File: src/rtl/prog_loader_pkg.sv
// ============================================================================
//  Module      : prog_loader_pkg
//  Description : Shared types and constants for the byte-stream program
//                loader (state encoding, default sync byte, header size).
//  Revision    : 1.0  initial release
// ============================================================================
`timescale 1ns/1ps
`default_nettype none

package prog_loader_pkg;

   // Loader frame-parsing states
   typedef enum logic [2:0] {
      IDLE    = 3'd0,
      ADDR_HI = 3'd1,
      ADDR_LO = 3'd2,
      LEN_HI  = 3'd3,
      LEN_LO  = 3'd4,
      DATA    = 3'd5,
      CHK     = 3'd6,
      DONE    = 3'd7
   } loader_state_t;

   // Frame start marker used when the instantiating design does not override it
   localparam logic [7:0] LOADER_SYNC_DEFAULT = 8'hA5;

   // Header bytes between the sync byte and the payload: addr hi/lo, len hi/lo
   localparam int LOADER_HDR_BYTES = 4;

endpackage

`default_nettype wire

File: src/rtl/prog_loader.sv
// ============================================================================
//  Module      : prog_loader
//  Description : Parses framed bytes (sync, 16-bit start address, 16-bit
//                length, payload) and writes each payload byte into BRAM
//                port A, holding the CPU off the bus while a frame is open.
//                Optional XOR checksum byte after the payload is enabled by
//                defining PROG_LOADER_CHECKSUM_EN.
//  Revision    : 1.0  initial release
// ============================================================================
`timescale 1ns/1ps
`default_nettype none

module prog_loader
   import prog_loader_pkg::*;
#(
   parameter logic [7:0] SYNC_BYTE  = LOADER_SYNC_DEFAULT,
   parameter int         ADDR_WIDTH = 16
) (
   input  logic                  clk_sys,
   input  logic                  reset,
   input  logic [7:0]            rx_data,
   input  logic                  rx_valid,
   output logic                  rx_ready,
   output logic                  mem_en,
   output logic                  mem_we,
   output logic [ADDR_WIDTH-1:0] mem_addr,
   output logic [7:0]            mem_wdata,
   output logic                  cpu_hold,
   output logic                  done,
   output logic                  error
);

   loader_state_t         state;
   logic [7:0]            addr_hi_q;
   logic [7:0]            len_hi_q;
   logic [ADDR_WIDTH-1:0] addr_q;
   logic [15:0]           cnt_q;
   logic                  accept;
   logic [15:0]           len_w;

`ifdef PROG_LOADER_CHECKSUM_EN
   logic [7:0]            csum_q;
`else
   // No checksum byte exists in this build, so a frame can never fail
   assign error = 1'b0;
`endif

   assign accept = rx_valid && rx_ready;
   assign len_w  = {len_hi_q, rx_data};

   // Frame parser FSM with registered BRAM-port, handshake and status outputs
   always_ff @(posedge clk_sys) begin
      if (reset) begin
         state     <= IDLE;
         addr_hi_q <= 8'h00;
         len_hi_q  <= 8'h00;
         addr_q    <= '0;
         cnt_q     <= 16'h0000;
         rx_ready  <= 1'b0;
         mem_en    <= 1'b0;
         mem_we    <= 1'b0;
         mem_addr  <= '0;
         mem_wdata <= 8'h00;
         cpu_hold  <= 1'b0;
         done      <= 1'b0;
`ifdef PROG_LOADER_CHECKSUM_EN
         csum_q    <= 8'h00;
         error     <= 1'b0;
`endif
      end else begin
         // Strobes default low; ready stays high unless DONE is entered
         mem_en   <= 1'b0;
         mem_we   <= 1'b0;
         done     <= 1'b0;
         rx_ready <= 1'b1;

         case (state)
            IDLE: begin
               if (accept && rx_data == SYNC_BYTE) begin
                  state    <= ADDR_HI;
                  cpu_hold <= 1'b1;
`ifdef PROG_LOADER_CHECKSUM_EN
                  csum_q   <= 8'h00;
                  error    <= 1'b0;
`endif
               end
            end

            ADDR_HI: begin
               if (accept) begin
                  addr_hi_q <= rx_data;
                  state     <= ADDR_LO;
               end
            end

            ADDR_LO: begin
               if (accept) begin
                  addr_q <= ADDR_WIDTH'({addr_hi_q, rx_data});
                  state  <= LEN_HI;
               end
            end

            LEN_HI: begin
               if (accept) begin
                  len_hi_q <= rx_data;
                  state    <= LEN_LO;
               end
            end

            LEN_LO: begin
               if (accept) begin
                  cnt_q <= len_w;
                  if (len_w != 16'h0000) begin
                     state <= DATA;
                  end else begin
`ifdef PROG_LOADER_CHECKSUM_EN
                     state <= CHK;
`else
                     state    <= DONE;
                     done     <= 1'b1;
                     rx_ready <= 1'b0;
`endif
                  end
               end
            end

            DATA: begin
               if (accept) begin
                  mem_en    <= 1'b1;
                  mem_we    <= 1'b1;
                  mem_addr  <= addr_q;
                  mem_wdata <= rx_data;
                  addr_q    <= addr_q + ADDR_WIDTH'(1);
                  cnt_q     <= cnt_q - 16'd1;
`ifdef PROG_LOADER_CHECKSUM_EN
                  csum_q    <= csum_q ^ rx_data;
`endif
                  // The byte that takes the count to zero closes the payload
                  if (cnt_q == 16'd1) begin
`ifdef PROG_LOADER_CHECKSUM_EN
                     state <= CHK;
`else
                     state    <= DONE;
                     done     <= 1'b1;
                     rx_ready <= 1'b0;
`endif
                  end
               end
            end

`ifdef PROG_LOADER_CHECKSUM_EN
            CHK: begin
               if (accept) begin
                  state    <= DONE;
                  rx_ready <= 1'b0;
                  // A mismatch still walks through DONE, just without the pulse
                  if (rx_data == csum_q) begin
                     done <= 1'b1;
                  end else begin
                     error <= 1'b1;
                  end
               end
            end
`endif

            DONE: begin
               state    <= IDLE;
               cpu_hold <= 1'b0;
            end

            default: begin
               state    <= IDLE;
               cpu_hold <= 1'b0;
            end
         endcase
      end
   end

endmodule

`default_nettype wire

File: config.mk
export PLATFORM = asap7
export DESIGN_NAME = prog_loader
export DESIGN_NICKNAME = d
export VERILOG_FILES = /design/src/rtl/prog_loader_pkg.sv /design/src/rtl/prog_loader.sv
export SDC_FILE = /design/constraint.sdc
export NUM_CORES = 1
export LEC_CHECK = 0
export BUFFER_PORTS_ARGS = -buffer_cell BUFx2_ASAP7_75t_R
export CAP_MARGIN = 20
export CORE_MARGIN = 1.2
export CORE_UTILIZATION = 61
export CORNER = TC
export DETAILED_ROUTE_END_ITERATION = 10
export PLACE_DENSITY = 0.83
export SYNTH_ARGS = -nofsm -noshare
export SYNTH_HDL_FRONTEND = slang
export SYNTH_SLANG_ARGS = --single-unit
File: constraint.sdc
# times in ps, capacitances in fF
create_clock -name clk_sys -period 450 [get_ports clk_sys]
set_input_delay 0 -clock clk_sys [delete_from_list [all_inputs] [get_ports clk_sys]]
set_output_delay 0 -clock clk_sys [all_outputs]
set_load 5 [all_outputs]
==> reports/results.ini <==
[run_status]
status = finished, final reports clean

[global_route]
grt_max_degree = 39
grt_usage_pct = 10.0
grt_pass1_wl_um = 1980
overflow = 0
first_global_vias = 4022

[routing]
avgViaCountPerCell = 7.44
drc_errors = 0
drt-pass1-iter-count = 4
wl_m4_um = 157
drt_iter0_markers = 137
ant_nets = 0
num_vias = 4626
totalWireLength_um = 1250
wl_per_cell_um = 2.00
dr_wl_m3_um = 597
wl_m2_um = 460

[sta]
max_slew_margin_pct = 53.5
period_minus_slack_ps = 339
setup_viol = 0
max_freq_mhz = 2950
finalMaxSlewViolations = 0
fin_crit_sh_pct = 75.3
holdWs_ps = 4.43
setup_ws_ps = 111
finalClockSkew_ps = 6.74
final-hold-violation-count = 0
tightest_slew_ps = 149
final.setup.tns_ps = 0
rsz0062_at_grt = no

[cells_and_area]
final_cell_mix = BUFx2, DFFHQNx1, INVx1, NAND2x1, OA211x2
antennaDiodeCount = 0
final_nets = 556
stdcell_count = 622
drive_above_1_share_pct = 36.5
final_common_cell = BUFx2
syn_to_final_growth_pct = 12.2

[synthesis]
syn_avg_cell_area_um2 = 0.123
syn-num-nets = 502
synth_top_flop_cell = DFFHQNx1
ys_seq_area_share_pct = 38.0
synth_top_area_share_pct = 38.0
yosysTopAreaCell = DFFHQNx1
syn_area_um2 = 60.6
yosysWarnings = 1
yosysUniqueCellTypes = 33
synthCells = 491
synth_seq_cells = 79
synthArstFlopShare_pct = 0
synthTopCellsByArea = DFFHQNx1, OA211x2, NAND2x1

[setup_path]
crit_slowest_cell = AND5x2
crit_family = simple AND/OR/NAND/NOR gates
worst_setup_path_start_kind = register
cp_cell_sequence = INVx1 -> AND5x2 -> BUFx3 -> NAND2x1 -> OA211x2
critPathCaptureType = register
cpPeakStageDelay_ps = 97
worstPathMaxFanout = 32
arrival_ps = 405
cp_num_buf_inv = 2
crit_required_ps = 516
worstSetupPathType = reg -> reg

[floorplanning]
die-area_um2 = 153
io_pins = 41
die-width_um = 12.4
core-area_um2 = 96.1
die_y_um = 12.4
rows = 36
initial_core_util_pct = 63.1

[min_path]
hold_class = in -> reg

[placement]
place_hpwl_um = 832
pre_cts_ws_ps = 124
post-place-cells = 572
portBuffers = 39
place.gp.congestion = 0.579

[power]
vdd_drop_max_uv = 3000
power_density_nw_per_um2 = 5610
power.leakage_nw = 69.2
design_power_total_uw = 382

[cts]
cts_tree = done
clockRootBuffer = BUFx2
cts_setup_buffers = 0
clock_latency_ps = 69
cts_sinks = 79
path_clk_slew_ps = 42
ctsLongestPathBuffers = 2
cts_made_buffers = 9
h-tree-depth = 3
postCtsResizedCells = 0

[run]
max-cap-violations = 0

==> path summary, 6_finish.rpt <==
check             from            to  slack, ps  cells past startpoint
max           state[2]  mem_addr[13]        111                      5
min              reset     addr_q[8]          4                      6
max reg2reg   state[2]  mem_addr[13]        111                      5
min reg2reg  cnt_q[15]     cnt_q[15]         65                      2
==> cells in the mapped netlist, types with 13 or more instances <==
| cell type | instances |
|---|---|
| NAND2x1 | 50 |
| DFFHQNx1 | 79 |
| AND2x2 | 18 |
| OAI21x1 | 16 |
| OA211x2 | 44 |
| AND3x1 | 19 |
| OR3x1 | 13 |
| BUFx2 | 34 |
| AOI21x1 | 17 |
| INVx1 | 61 |
| AND4x1 | 14 |
| OR4x1 | 13 |
| OA21x2 | 31 |
| AO21x1 | 30 |
==> final cells by class <==
type / instances / area, um2
Multi-Input combinational cell: 311 / 31.9
Sequential cell: 79 / 23.0
Clock buffer: 14 / 1.97
Tap cell: 72 / 2.10
Clock inverter: 2 / 0.146
Tie cell: 1 / 0.0437
Inverter: 62 / 2.73
Timing Repair Buffer: 81 / 6.08
Fill cell: 479 / 28.0
==> worst min-delay path, delay by kind of cell <==
kind / cells / cell delay (ps)
AOI/OAI and AO/OA: 1 / 21
buffers and inverters: 5 / 74
==> per-layer routing <==
layer	global-route usage, %	vias to the layer above	share of wire, %
M1	-	1821	-
M2	23.8	2458	37
M3	19.6	318	48
M4	2.49	29	13
M5	3.03	0	2.4
M6	0	0	0
M7	0	-	0
==> flip-flops by register name, indices dropped and copies added (netlist names), 3 cells and up <==
signal and count:
addr_q 16, cnt_q 16, mem_addr 16, addr_hi_q 8, len_hi_q 8, mem_wdata 8, state 3
==> per-stage QoR <==
| stage | util (%) | instance area, um2 |
|---|---|---|
| 2_1_floorplan | - | 60.6 |
| 3_3_place_gp | 66.0 | 63.4 |
| 3_5_place_dp | 66.0 | 63.4 |
| 4_1_cts | 70.5 | 67.7 |
| 5_1_grt | 70.8 | 68.0 |
| 6_report | 70.8 | 68.0 |
==> where the power goes <==
part | leakage (nW) | switching, mW | total, mW | internal, mW
clock network | 2.78 | 0.0752 | 0.158 | 0.0830
logic | 49.1 | 0.0105 | 0.0173 | 0.00679
registers | 17.3 | 0.000307 | 0.206 | 0.206
==> kinds of logic (layout without fill, tap and decap cells) <==
logic type      Yosys count  after routing  share of synthesized area, %
simple gates            156            156                          24.2
xor+xnor                  1              1                         0.264
other cells               1              1                        0.0721
buf+inv                 100            159                          9.31
compound gates          154            154                          28.2
flops                    79             79                          38.0
==> what timing repair did <==
item / CTS / global route
hold endpoints to repair: 44 / 6
hold buffers: 30 / 4
endpoints found under the setup margin: 0 / 0
No activity file was read; power rests on OpenSTA's default activity.
